==> config.mk <==
export PLATFORM = asap7
export DESIGN_NAME = vga_pixel_fetch
export DESIGN_NICKNAME = d
export VERILOG_FILES = /design/src/rtl/vga_pixel_fetch_pkg.sv /design/src/rtl/vga_swap_ctrl.sv /design/src/rtl/vga_pixel_fetch.sv
export SDC_FILE = /design/constraint.sdc
export NUM_CORES = 1
export LEC_CHECK = 0
export ABC_AREA = 0
export BUFFER_PORTS_ARGS = -buffer_cell BUFx4_ASAP7_75t_R
export CAP_MARGIN = 10
export CORE_ASPECT_RATIO = 0.7
export CORE_MARGIN = 1
export CORE_UTILIZATION = 37
export CORNER = BC
export CTS_CLUSTER_DIAMETER = 50
export DETAILED_ROUTE_END_ITERATION = 10
export GPL_TIMING_DRIVEN = 0
export PLACE_DENSITY = 0.58
export SLEW_MARGIN = 5
export SYNTH_ARGS = -nofsm -noshare
export SYNTH_HDL_FRONTEND = slang
export SYNTH_SLANG_ARGS = --single-unit
==> constraint.sdc <==
# times in ps, capacitances in fF
create_clock -name clk -period 622 [get_ports clk]
set_input_delay 62.2 -clock clk [delete_from_list [all_inputs] [get_ports clk]]
set_output_delay 62.2 -clock clk [all_outputs]
set_load 1 [all_outputs]
==> src/rtl/vga_pixel_fetch_pkg.sv <==
// Shared definitions for the VGA pixel-fetch stage: display geometry,
// framebuffer scaling, sync polarity, RGB332 field layout, swap FSM encoding
// and small helpers for texel addressing and colour expansion.
package vga_pixel_fetch_pkg;

    // Display geometry and framebuffer scaling
    localparam int unsigned H_RES       = 640;
    localparam int unsigned V_RES       = 480;
    localparam int unsigned SCALE_SHIFT = 2;
    localparam int unsigned FB_W        = H_RES >> SCALE_SHIFT;
    localparam int unsigned FB_H        = V_RES >> SCALE_SHIFT;

    // Bus widths
    localparam int unsigned ADDR_W  = 16;
    localparam int unsigned TEXEL_W = ADDR_W - 1;
    localparam int unsigned POS_W   = 10;
    localparam int unsigned PIX_W   = 8;
    localparam int unsigned CHAN_W  = 8;

    // Syncs are active low; blank_n low means blanked
    localparam logic SYNC_IDLE   = 1'b1;
    localparam logic BLANK_IDLE  = 1'b0;

    // RGB332 field positions (MSB and width of each channel)
    localparam int unsigned R_MSB = 7;
    localparam int unsigned R_W   = 3;
    localparam int unsigned G_MSB = 4;
    localparam int unsigned G_W   = 3;
    localparam int unsigned B_MSB = 1;
    localparam int unsigned B_W   = 2;

    typedef enum logic [1:0] {
        SWAP_IDLE    = 2'd0,
        SWAP_PENDING = 2'd1,
        SWAP_ACK     = 2'd2
    } swap_state_t;

    typedef struct packed {
        logic h_sync;
        logic v_sync;
        logic blank_n;
    } sync_bus_t;

    typedef struct packed {
        logic [CHAN_W-1:0] r;
        logic [CHAN_W-1:0] g;
        logic [CHAN_W-1:0] b;
    } rgb888_t;

    localparam sync_bus_t SYNC_BUS_IDLE = '{h_sync: SYNC_IDLE, v_sync: SYNC_IDLE, blank_n: BLANK_IDLE};

    // Linear texel index of a screen position; truncated to the texel field
    function automatic logic [TEXEL_W-1:0] texel_index(input logic [POS_W-1:0] x,
                                                       input logic [POS_W-1:0] y);
        return TEXEL_W'((32'(y) >> SCALE_SHIFT) * FB_W + (32'(x) >> SCALE_SHIFT));
    endfunction

    // Expand RGB332 to 8 bits per channel by bit replication
    function automatic rgb888_t rgb332_expand(input logic [PIX_W-1:0] c);
        rgb888_t o;
        o.r = {c[R_MSB -: R_W], c[R_MSB -: R_W], c[R_MSB -: 2]};
        o.g = {c[G_MSB -: G_W], c[G_MSB -: G_W], c[G_MSB -: 2]};
        o.b = {c[B_MSB -: B_W], c[B_MSB -: B_W], c[B_MSB -: B_W], c[B_MSB -: B_W]};
        return o;
    endfunction

endpackage

==> src/rtl/vga_swap_ctrl.sv <==
// Front/back buffer swap controller. Accepts a level swap request from the
// GPU and flips the displayed buffer only on a vsync falling edge, then holds
// a four-phase acknowledge until the request drops.
// Ports:
//   clk, rst   - clock, synchronous active-high reset
//   pix_en     - pixel tick; the vsync history advances only on it
//   v_sync_in  - vsync from the timing generator (active low)
//   swap_req   - GPU swap request (level)
//   front_buf  - buffer currently displayed
//   swap_ack   - swap acknowledge (level)
module vga_swap_ctrl
    import vga_pixel_fetch_pkg::*;
(
    input  logic clk,
    input  logic rst,
    input  logic pix_en,
    input  logic v_sync_in,
    input  logic swap_req,
    output logic front_buf,
    output logic swap_ack
);

    swap_state_t state_q, state_d;
    logic        front_buf_q, front_buf_d;
    logic        swap_ack_q, swap_ack_d;
    logic        vs_prev_q, vs_prev_d;
    logic        vs_fall_c;

    // Falling vsync edge as seen tick-to-tick
    assign vs_fall_c = pix_en && !v_sync_in && vs_prev_q;

    // State and output registers
    always_ff @(posedge clk) begin
        if (rst) begin
            state_q     <= SWAP_IDLE;
            front_buf_q <= 1'b0;
            swap_ack_q  <= 1'b0;
            vs_prev_q   <= SYNC_IDLE;
        end else begin
            state_q     <= state_d;
            front_buf_q <= front_buf_d;
            swap_ack_q  <= swap_ack_d;
            vs_prev_q   <= vs_prev_d;
        end
    end

    // Next-state logic; a dropped request wins over a coincident edge
    always_comb begin
        state_d = state_q;
        case (state_q)
            SWAP_IDLE: begin
                if (swap_req) state_d = SWAP_PENDING;
            end
            SWAP_PENDING: begin
                if (!swap_req)      state_d = SWAP_IDLE;
                else if (vs_fall_c) state_d = SWAP_ACK;
            end
            SWAP_ACK: begin
                if (!swap_req) state_d = SWAP_IDLE;
            end
            default: state_d = SWAP_IDLE;
        endcase
    end

    // Output logic; the buffer flips only on the PENDING -> ACK transition
    always_comb begin
        front_buf_d = front_buf_q;
        swap_ack_d  = (state_d == SWAP_ACK);
        vs_prev_d   = pix_en ? v_sync_in : vs_prev_q;
        if ((state_q == SWAP_PENDING) && (state_d == SWAP_ACK)) begin
            front_buf_d = !front_buf_q;
        end
    end

    assign front_buf = front_buf_q;
    assign swap_ack  = swap_ack_q;

endmodule

==> src/rtl/vga_pixel_fetch.sv <==
// Pixel-fetch stage behind the VGA timing generator. Each pixel tick issues
// a framebuffer read for the down-scaled texel under the beam, then expands
// the returned RGB332 colour and presents it with syncs/blank delayed by two
// ticks so that colour and timing line up at the DAC.
// Ports:
//   clk, rst                    - clock, synchronous active-high reset
//   pix_en                      - one-clk pixel tick; pipeline advances only on it
//   pos_x, pos_y                - beam position
//   blank_n_in, h_sync_in,
//   v_sync_in                   - timing generator outputs
//   fb_rd_en, fb_rd_addr        - framebuffer read strobe / {front_buf, texel}
//   fb_rd_data                  - RGB332 texel returned by the framebuffer
//   swap_req, swap_ack          - GPU buffer-swap handshake
//   front_buf                   - buffer currently displayed
//   h_sync_out, v_sync_out,
//   blank_n_out                 - aligned timing outputs
//   vga_r, vga_g, vga_b         - DAC colour
module vga_pixel_fetch
    import vga_pixel_fetch_pkg::*;
(
    input  logic              clk,
    input  logic              rst,
    input  logic              pix_en,
    input  logic [POS_W-1:0]  pos_x,
    input  logic [POS_W-1:0]  pos_y,
    input  logic              blank_n_in,
    input  logic              h_sync_in,
    input  logic              v_sync_in,
    output logic              fb_rd_en,
    output logic [ADDR_W-1:0] fb_rd_addr,
    input  logic [PIX_W-1:0]  fb_rd_data,
    input  logic              swap_req,
    output logic              swap_ack,
    output logic              front_buf,
    output logic              h_sync_out,
    output logic              v_sync_out,
    output logic              blank_n_out,
    output logic [CHAN_W-1:0] vga_r,
    output logic [CHAN_W-1:0] vga_g,
    output logic [CHAN_W-1:0] vga_b
);

    logic              fb_rd_en_q, fb_rd_en_d;
    logic [ADDR_W-1:0] fb_rd_addr_q, fb_rd_addr_d;
    logic              valid_q, valid_d;
    sync_bus_t         stage1_q, stage1_d;
    sync_bus_t         out_q, out_d;
    rgb888_t           rgb_q, rgb_d;

    logic              front_buf_c;
    logic              fetch_ok_c;
    logic [TEXEL_W-1:0] texel_c;

    vga_swap_ctrl u_swap_ctrl (
        .clk       (clk),
        .rst       (rst),
        .pix_en    (pix_en),
        .v_sync_in (v_sync_in),
        .swap_req  (swap_req),
        .front_buf (front_buf_c),
        .swap_ack  (swap_ack)
    );

    // Only visible, on-screen pixels fetch; everything else is shown black
    assign fetch_ok_c = blank_n_in
                     && (pos_x < POS_W'(H_RES))
                     && (pos_y < POS_W'(V_RES));
    assign texel_c    = texel_index(pos_x, pos_y);

    // Pipeline registers
    always_ff @(posedge clk) begin
        if (rst) begin
            fb_rd_en_q   <= 1'b0;
            fb_rd_addr_q <= '0;
            valid_q      <= 1'b0;
            stage1_q     <= SYNC_BUS_IDLE;
            out_q        <= SYNC_BUS_IDLE;
            rgb_q        <= '0;
        end else begin
            fb_rd_en_q   <= fb_rd_en_d;
            fb_rd_addr_q <= fb_rd_addr_d;
            valid_q      <= valid_d;
            stage1_q     <= stage1_d;
            out_q        <= out_d;
            rgb_q        <= rgb_d;
        end
    end

    // Two-stage pipeline: issue read + stage syncs, then capture colour
    always_comb begin
        fb_rd_en_d   = 1'b0;
        fb_rd_addr_d = fb_rd_addr_q;
        valid_d      = valid_q;
        stage1_d     = stage1_q;
        out_d        = out_q;
        rgb_d        = rgb_q;
        if (pix_en) begin
            fb_rd_en_d   = fetch_ok_c;
            fb_rd_addr_d = {front_buf_c, texel_c};
            valid_d      = fetch_ok_c;
            stage1_d     = '{h_sync: h_sync_in, v_sync: v_sync_in, blank_n: blank_n_in};
            out_d        = stage1_q;
            // Invalid or blanked pixels are black regardless of the RAM bus
            rgb_d        = (stage1_q.blank_n && valid_q) ? rgb332_expand(fb_rd_data) : '0;
        end
    end

    assign fb_rd_en    = fb_rd_en_q;
    assign fb_rd_addr  = fb_rd_addr_q;
    assign front_buf   = front_buf_c;
    assign h_sync_out  = out_q.h_sync;
    assign v_sync_out  = out_q.v_sync;
    assign blank_n_out = out_q.blank_n;
    assign vga_r       = rgb_q.r;
    assign vga_g       = rgb_q.g;
    assign vga_b       = rgb_q.b;

endmodule

---- Word level (Yosys, flattened, before mapping) ----
Index checks and enable logic that the tools add are counted.
storage, ports and cells
  bits in latches ......................... 0
  memory bits (writable) .................. 0
  memories kept ........................... 0
  input port bits ......................... 35
  register bits after elaboration ......... 52
  memory bits (read-only) ................. 0
operators by class
  bitwise logic cells ..................... 1
  muxes and demuxes ....................... 6
  $lt $le $gt $ge ......................... 2
  add/subtract/negate cells ............... 1
  div/mod/pow operators ................... 0
  equal/unequal tests ..................... 3
  multiply operators ...................... 1
  shift operators ......................... 0
  reduce and logical (&&, ||, !) cells .... 10
operators with widths
  operator                                                               count
  24-bit 2-to-1 mux                                                      1
  15-bit by 8-bit adder with 15-bit output                               1
  10-bit < comparator, second input constant                             1
  10-bit by 9-bit < comparator with 1-bit output, second input constant  1
  8-bit by 3-bit multiplier with 10-bit output, second input constant    1
  2-bit 2-to-1 mux                                                       4
  1-bit logical AND                                                      6
  2-bit case mux with 3 select lines                                     1
  2-bit equality test, second input constant                             2
  2-bit by 1-bit equality test with 1-bit output, second input constant  1
  1-bit zero test                                                        2
  2-bit zero test                                                        1
  2-bit OR reduction                                                     1
  1-bit NOT                                                              1

---- Depth between registers and ports, before layout ----
Gate-level depths: netlist of run 1.
  word-level depth ........................ 8
  depth in mapped cells ................... 11
  depth with buffers taken out ............ 9

---- Hierarchy ----
Synthesis of run 1 repeated with hierarchy kept, for this count alone.
second synthesis, totals
  cells, all modules ...................... 297
  area, all modules ....................... 34.890 um2
modules (own cells, without submodules)
  module           instances  cells an instance  area an instance (um2)
  vga_pixel_fetch  1          277                32.149
  vga_swap_ctrl    1          20                 2.741

---- Worst setup path before layout of run 1 ----
No wires, ideal clock.
  path kind ............................... input to register
  from .................................... in pos_y[3]
  to ...................................... reg fb_rd_addr_q[9], in the netlist fb_rd_addr[9]
  path buffers ............................ 2
  library setup time ...................... 15.2 ps
  arrival ................................. 245.7 ps
  path slack .............................. 361.1 ps
  stages .................................. 11
  data required time ...................... 606.8 ps
  cells stage by stage .................... BUFx6f > INVx1 > FAx1 > INVx1 > FAx1 > BUFx2 > MAJx2 > OAI21x1 > AO222x2 > XNOR2x2 > OA211x2
between the ends
  longest elaborated chain between the ends .. 2
RTL lines
  element                                       line                       RTL
  start, declared                               vga_pixel_fetch.sv:25      input logic [POS_W-1:0] pos_y,
  8-bit by 3-bit multiplier with 10-bit output  vga_pixel_fetch_pkg.sv:55  return TEXEL_W'((32'(y) >> SCALE_SHIFT) * FB_W + (32'(x) >> SCALE_SHIFT));
  15-bit by 8-bit adder with 15-bit output      vga_pixel_fetch_pkg.sv:55
  end signal, assigned                          vga_pixel_fetch.sv:81      fb_rd_addr_q <= fb_rd_addr_d;
  end, declared                                 vga_pixel_fetch.sv:44      logic [ADDR_W-1:0] fb_rd_addr_q, fb_rd_addr_d;
Every way passes these cells.
A chain may end at the register's enable or synchronous reset.

---- Worst setup path in the final report of run 1 ----
Ends and elaborated chain as after synthesis.

==> flow_summary.toml, run 1 <==
[cells_and_area]
fin_cells = 439
final_common_cell = "BUFx4"
finish.instance_area_um2 = 44.7
diodes = 0
final_cell_mix = "BUFx4, INVx1, DFFHQNx1"
drive_above_1_share_pct = 50.4
syn_to_final_growth_pct = 28.7
fillers = 520
fin_nets = 417

[pwr]
total_power_uw = 225
peakVddDrop_mv = 1.30
power_density_mw_per_mm2 = 5030
p_leak_uw = 0.0304

[floorplanning]
initial_utilization_pct = 38.6
boundaryPins = 81
die_area_um2 = 137
die_x_um = 13.6
die_h_um = 10.1
rows = 29
core_um2 = 90.1

[synthesis]
synth_area_leader_cell = "DFFHQNx1"
syn_inst = 301
synth_cell_types = 32
netlist_area_um2 = 34.7
yosysTopAreaCellShare_pct = 29.4
ys_ff_latch = 35
yosys_warnings = 1
ys_seq_area_share_pct = 29.4
synthesis.nets = 338
synth_area_leaders = "DFFHQNx1, INVx1, NAND2x1"
post_synth.cell_area_avg_um2 = 0.115

[grt]
grt_overflow = 0
grt_pass1_wl_um = 1130
grt_max_degree = 12
first_global_vias = 2497
grtUsageTotal_pct = 6.46

[detailed_routing]
post_drt_wl_per_cell_um = 1.59
wl_m2_um = 282
dr_total_vias = 2613
drt-total-wl_um = 698
drc_errors = 0
viasPerCell = 5.95
m4_length_um = 73
ant_nets = 0
drt_iter0_markers = 60
dr.pass1.iters = 3
route.m3.wl_um = 303

[timing]
worst_pin_slew_ps = 42.3
tns_ps = 0
maxSlewHeadroom_pct = 86.8
drv_slew = 0
hold_viol = 0
finClkSkew_ps = 2.53
setup_ws_ps = 382
rsz0062_at_grt = "no"
period_share_pct = 38.6
setup_viol = 0
fin_crit_ps = 240
fmax_ghz = 4.16

[worst_setup_path]
cpPeakStageDelay_ps = 29
cp_top_family = "buffers and inverters"
cp-end-kind = "flip-flop"
criticalPathCategory = "in -> reg"
required_ps = 655
cp_max_fo = 10
crit_buf_inv = 5
critPathLaunchType = "input pin"
slowest_stage = "AO222x2"
path_cells = "BUFx4 -> BUFx6f -> INVx1 -> FAx1 -> INVx1 -> FAx1 -> BUFx2 -> MAJx2 -> OAI21x1 -> AO222x2 -> XNOR2x2 -> OA211x2"
worstPathArrival_ps = 274

[placement]
port_buffers = 72
dp_slack_ps = 332
dp.cells = 431
gp_congestion = 0.531
dpl_cell_area_um2 = 43.8
dp_hpwl_um = 567

[clocking]
path_clk_slew_ps = 17
clockRootBuffer = "BUFx4"
worstSkewPairLatency_ps = 41
htree_levels = 2
cts_resized = 0
cts_tree = "done"
cts_setup_buffers = 0
cts_buffers = 5
clock_path_buffers = 2
hold_buffers = 0
numClockSinks = 35

[run_status]
outcome = "finished, final reports clean"

[run]
cap_viol_max_count = 0

[min_path]
hp-class = "in -> reg"
==> stage by stage <==
stage               hold slack [ps]  util [%]
finish                         37.0      49.6
global route                   35.0      49.6
CTS                            36.0      49.6
detailed placement             43.0      48.6
global placement               42.8      48.6
floorplan                      40.5         -
==> path summary, 6_finish.rpt <==
check	from	to	slack, ps	depth (start not counted)
worst max-delay path	pos_y[3]	fb_rd_addr[9]	382	12
worst min-delay path	swap_req	u_swap_ctrl.state_q[1]	37	2
worst min register to register	u_swap_ctrl.state_q[1]	u_swap_ctrl.state_q[0]	44	1
worst max register to register	stage1_q[1]	u_swap_ctrl.front_buf	480	5
==> flip-flops by register name, indices dropped and copies added, names as in the netlist <==
| signal | cells |
|---|---|
| u_swap_ctrl.front_buf | 1 |
| u_swap_ctrl.state_q | 2 |
| valid_q | 1 |
| blank_n_out | 1 |
| vga_b | 2 |
| vga_g | 3 |
| vga_r | 3 |
| fb_rd_en | 1 |
| fb_rd_addr | 16 |
| v_sync_out | 1 |
| stage1_q | 3 |
| h_sync_out | 1 |
==> cell families after synthesis <==
group / synth area share (%)
AOI/OAI and AO/OA: 19.5
buffers and inverters: 15.8
and+or+nand+nor: 24.6
adders and majority gates: 2.31
DFF: 29.4
xor gates and xnor gates: 8.40
==> final cells by class <==
class	instances	area [µm²]	area share, %
Multi-Input combinational cell	173	19.0	42.6
Sequential cell	35	10.2	22.8
Timing Repair Buffer	72	7.35	16.4
Buffer	38	3.06	6.85
Inverter	55	2.42	5.41
Tap cell	58	1.69	3.78
Clock buffer	7	0.860	1.92
Clock inverter	1	0.0729	0.163
==> metal layers <==
layer	up-vias	GRT usage [%]	share of wire [%]
M1	1109	-	-
M4	48	2.65	10
M7	-	0	0
M5	2	2.43	5.4
M6	0	0	0
M3	145	12.2	43
M2	1309	14.4	40
==> cells in the mapped netlist (all sizes together) <==
master,instances
AO21,10
OR3,11
OR2,3
AO32,2
OAI22,8
OA211,19
XOR2,2
BUF,38
OR4,4
OA221,1
OA21,9
OAI21,4
MAJ,3
AO222,1
AND3,10
AND4,8
NOR2,4
NAND2,27
AOI21,3
AND2,20
FA,2
NOR3,4
OA22,1
OR5,1
XNOR2,16
INV,55
DFFHQN,35
==> report_power, final <==
| part | switching, µW | total (µW) | internal [µW] | leakage (µW) |
|---|---|---|---|---|
| Clock | 29.1 | 63.7 | 34.7 | 0.000745 |
| Sequential | 2.94 | 92.9 | 90.0 | 0.00555 |
| Combinational | 29.0 | 68.1 | 39.0 | 0.0241 |
No activity file was read; power rests on OpenSTA's default activity.
==> run 2, diff against run 1 <==
==> constraint.sdc (replaced) <==
# times in ps, capacitances in fF
create_clock -name clk -period 240 [get_ports clk]
set_input_delay 24 -clock clk [delete_from_list [all_inputs] [get_ports clk]]
set_output_delay 24 -clock clk [all_outputs]
set_load 1 [all_outputs]
==> run 2 against run 1 <==
Compared with the run above:
- largest power group unchanged
- final cell count increased by 0.46%
- register-to-register slack got worse by 380 ps
- first-iteration DRC count decreased by 25%
- via count increased by 1.2%
- clock skew about the same
==> flow_summary.toml, run 2 (synthesis gave the netlist of run 1 again) <==
[detailed_routing]
drt_iter0_markers = 45
viasPerCell = 6.00
dr.pass1.iters = 3
post_drt_wl_per_cell_um = 1.58
drc_errors = 0
m4_length_um = 74
ant_nets = 0
route.m3.wl_um = 304
drt-total-wl_um = 697
wl_m2_um = 280
dr_total_vias = 2644

[cells_and_area]
final_cell_mix = "BUFx4, INVx1, DFFHQNx1"
drive_above_1_share_pct = 50.7
final_common_cell = "BUFx4"
largest_register_ffs = 16
syn_to_final_growth_pct = 29.1
fin_util_pct = 49.8
diodes = 0
fin_nets = 419

[pwr]
switching_share_pct = 27.1
pwr-share-comb_pct = 30.4
power.switching_uw = 158
sequentialPowerShare_pct = 41.3
peakVddDrop_mv = 3.38
p_leak_uw = 0.0305
p_int_uw = 425
pwr-share-clk_pct = 28.3
power_density_mw_per_mm2 = 13000

[timing]
worst_pin_slew_ps = 42.3
setup_viol = 0
fmax_ghz = 4.95
drv_slew = 0
period_share_pct = 84.2
rsz0062_at_grt = "no"
fin_crit_ps = 202
tns_ps = 0
maxSlewHeadroom_pct = 86.8
hold_viol = 0
finClkSkew_ps = 2.50

[run_status]
outcome = "finished, final reports clean"

[placement]
dp_hpwl_um = 567
port_buffers = 72
gp_congestion = 0.531

[floorplanning]
rows = 29
core_um2 = 90.1
initial_utilization_pct = 38.6
die_x_um = 13.6
boundaryPins = 81
die_h_um = 10.1
die_area_um2 = 137

[clocking]
numClockSinks = 35
clock_path_buffers = 2
path_clk_slew_ps = 17
cts_buffers = 5
htree_levels = 2
clockRootBuffer = "BUFx4"
cts_tree = "done"
worstSkewPairLatency_ps = 41
cts_resized = 0

[min_path]
hp-class = "in -> reg"
worstHoldStart = "pos_x[4]"
min_to = "fb_rd_addr[2]"
whs_path_depth = 2

[grt]
grt_max_degree = 12
grtUsageTotal_pct = 6.47
first_global_vias = 2506
grt_pass1_wl_um = 1130
grt_overflow = 0

[worst_setup_path]
crit_path_start = "pos_y[3]"
path_cells = "BUFx4 -> BUFx6f -> INVx1 -> FAx1 -> INVx1 -> FAx1 -> BUFx2 -> MAJx2 -> OAI21x1 -> AO222x2 -> XNOR2x2 -> OA211x2"
criticalPathCategory = "in -> reg"
cp_max_fo = 10
r2r_start = "stage1_q[1]"
required_ps = 273
cpPeakStageDelay_ps = 29
critPathLaunchType = "input pin"
slowest_stage = "AO222x2"
worstPathArrival_ps = 236
cp_top_family = "buffers and inverters"
cp-end-kind = "flip-flop"
reg2reg_slack_ps = 98
crit_buf_inv = 5
rr_worst_depth = 5
reg2reg_to = "u_swap_ctrl.front_buf"

[run]
cap_viol_max_count = 0
-- run 2: cell count changes in the layout (fill, tap and decap cells not counted) --
cell	delta
BUFx2	+2
-- run 2: how the worst max path moves through the flow --
stage / cells past startpoint / slack, ps / endpoint
after detailed placement: 12 / -11 / fb_rd_addr[9]
after CTS: 12 / 38 / fb_rd_addr[9]
after floorplan: 11 / 17 / fb_rd_addr[9]
after global routing: 12 / 33 / fb_rd_addr[9]
after global placement: 12 / -10 / fb_rd_addr[9]
final: 12 / 38 / fb_rd_addr[9]
-- run 2: cell type report --
cell class                      count  area (µm²)
Fill cell                         521        45.2
Multi-Input combinational cell    173        19.0
Sequential cell                    35        10.2
Timing Repair Buffer               74        7.49
Buffer                             38        3.06
Inverter                           55        2.42
Tap cell                           58        1.69
Clock buffer                        7       0.860
Clock inverter                      1      0.0729
-- run 2: power by group through the flow --
stage                     registers [µW]  clock network (µW)  logic (µW)
after floorplan                      248                   0         131
after global placement               248                   0         177
final                                241                 165         177
after detailed placement             248                   0         178
after global routing                 241                 175         186
after CTS                            241                 168         179
-- run 2: what timing repair did --
item / CTS / global route
setup buffers: 0 / 0
hold buffers: 2 / 0
hold endpoints to repair: 3 / 0
-- run 2: stage by stage --
step                      hold WS, ps  total power (µW)  setup slack [ps]  instances  cell area (µm²)
after global placement           42.8               426             -10.3        431             43.8
after global routing             4.43               602              33.0        441             44.8
after CTS                        5.97               588              37.5        441             44.8
after detailed placement         43.0               426             -11.4        431             43.8
final                            6.49               583              37.8        441             44.8
after floorplan                  20.3               379              17.3        301             34.7
-- run 2: per-layer routing --
| metal | global-route usage, % | part of all wire [%] | vias to the layer above |
|---|---|---|---|
| M1 | - | - | 1113 |
| M7 | 0 | 0 | - |
| M4 | 2.68 | 11 | 48 |
| M5 | 2.43 | 5.5 | 2 |
| M2 | 14.4 | 40 | 1341 |
| M6 | 0 | 0 | 0 |
| M3 | 12.2 | 44 | 140 |
==> run 3, diff against run 2 <==
--- a/config.mk
+++ b/config.mk
@@ -15,7 +15,7 @@
 export CTS_CLUSTER_DIAMETER = 50
 export DETAILED_ROUTE_END_ITERATION = 10
 export GPL_TIMING_DRIVEN = 0
-export PLACE_DENSITY = 0.58
+export PLACE_DENSITY = 0.61
 export SLEW_MARGIN = 5
 export SYNTH_ARGS = -nofsm -noshare
 export SYNTH_HDL_FRONTEND = slang
==> constraint.sdc (replaced) <==
# times in ps, capacitances in fF
create_clock -name clk -period 180 [get_ports clk]
set_input_delay 18 -clock clk [delete_from_list [all_inputs] [get_ports clk]]
set_output_delay 18 -clock clk [all_outputs]
set_load 1 [all_outputs]
==> run 3 against run 2 <==
Compared with the run above:
- register-to-register slack worse by 59 ps
- utilization is 1.9 points higher
- first-iteration DRC count is 140% higher
==> flow_summary.toml, run 3 (synthesis gave the netlist of run 1 again) <==
[run_status]
outcome = "finished, final reports clean"

[clocking]
path_clk_slew_ps = 15
htree_levels = 2
numClockSinks = 35
clockRootBuffer = "BUFx4"
cts_buffers = 5
clock_path_buffers = 2
cts_tree = "done"
worstSkewPairLatency_ps = 40

[run]
cap_viol_max_count = 0

[floorplanning]
die_area_um2 = 137
die_h_um = 10.1
initial_utilization_pct = 38.6
rows = 29
die_x_um = 13.6
boundaryPins = 81
core_um2 = 90.1

[detailed_routing]
drc_errors = 0
drt_iter0_markers = 109
drt-total-wl_um = 737
post_drt_wl_per_cell_um = 1.64
ant_nets = 0
viasPerCell = 6.12
dr_total_vias = 2756
dr.pass1.iters = 3

[worst_setup_path]
required_ps = 211
critPathLaunchType = "input pin"
worstPathArrival_ps = 209
cp_max_fo = 10
cp-end-kind = "flip-flop"
reg2reg_slack_ps = 39
criticalPathCategory = "in -> reg"
rr_worst_depth = 5

[cells_and_area]
final_common_cell = "BUFx4"
ff_latch_area_um2 = 10.2
final_cell_mix = "BUFx4, INVx1, DFFHQNx1"
fin_nets = 429
fillers = 546
fin_cells = 450
multi_input_area_um2 = 19.2
largest_register_ffs = 16
drive_above_1_share_pct = 53.1
syn_to_final_growth_pct = 34.1
diodes = 0

[pwr]
p_leak_uw = 0.0322
switching_share_pct = 26.8
total_power_uw = 793
pwr-share-clk_pct = 26.7
sequentialPowerShare_pct = 40.6
power_density_mw_per_mm2 = 17000
power.switching_uw = 212
p_int_uw = 581
peakVddDrop_mv = 4.92
pwr-share-comb_pct = 32.7

[placement]
dp.cells = 431
gp_congestion = 0.581
dp_hpwl_um = 580
port_buffers = 72

[grt]
grt_overflow = 0
grtUsageTotal_pct = 6.62
grt_pass1_wl_um = 1170
first_global_vias = 2561
grt_max_degree = 14

[timing]
hold_viol = 0
period_share_pct = 98.9
setup_viol = 0
drv_slew = 0
worst_pin_slew_ps = 42.5
fin_crit_ps = 178
fmax_ghz = 5.62
finClkSkew_ps = 1.37
maxSlewHeadroom_pct = 86.7

[min_path]
hp-class = "in -> reg"
whs_path_depth = 2
[run 3: worst max-delay path, stage by stage]
cell     delay [ps]
BUFx4            19
BUFx3            20
OR4x1            27
OR4x1            27
OA211x2          27
AND2x2           17
OR3x1            25
XNOR2x1          18
AOI21x1           9
[run 3: final timing paths]
check	startpoint	endpoint
worst max-delay path	pos_y[6]	fb_rd_addr[14]
worst min-delay path	pos_x[6]	fb_rd_addr[4]
worst max register to register	stage1_q[1]	u_swap_ctrl.front_buf
worst min register to register	u_swap_ctrl.state_q[1]	u_swap_ctrl.state_q[0]
[run 3: final cells by class]
cell class	instances	share of cell area [%]
flip-flops and latches	35	21.9
multi-input cells	173	41.1
clock buffers	7	1.85
plain buffers	36	7.01
inverters	55	5.41
repair buffers	86	19.1
well taps	58	3.63
[run 3: power groups by stage]
stage                     Sequential, µW  Clock, µW  Combinational, µW
after floorplan                      330          0                183
after global placement               332          0                246
after detailed placement             331          0                246
after CTS                            322        216                248
after global routing                 322        225                270
final                                322        212                259
[run 3: stage by stage]
step / setup WS, ps / setup TNS, ps / cell area (µm²) / hold WS, ps / util (%)
after global routing: -0.00158 / -0.00158 / 46.6 / 0.153 / 51.7
final: 1.93 / 0 / 46.6 / 1.69 / 51.7
after global placement: -57.4 / -265 / 44.6 / 36.8 / 49.6
after CTS: 0.807 / 0 / 45.7 / 1.18 / 50.8
after detailed placement: -59.1 / -271 / 44.6 / 36.8 / 49.6
after floorplan: -29.0 / -74.9 / 35.6 / 14.3 / -
[run 3: repair_timing]
item	CTS	global route
endpoints found under the hold margin	7	0
resized for setup	6	7
setup endpoints to repair	2	2
hold buffers	3	0
setup buffers	5	6
pin swaps	7	9
[run 3: per-layer routing]
metal | routed length, µm | vias to the layer above | track usage [%]
M1 | - | 1133 | -
M2 | 332 | 1413 | 16.8
M3 | 291 | 175 | 10.9
M4 | 90 | 35 | 3.33
M5 | 22 | 0 | 1.51
M6 | 0 | 0 | 0
M7 | 0 | - | 0
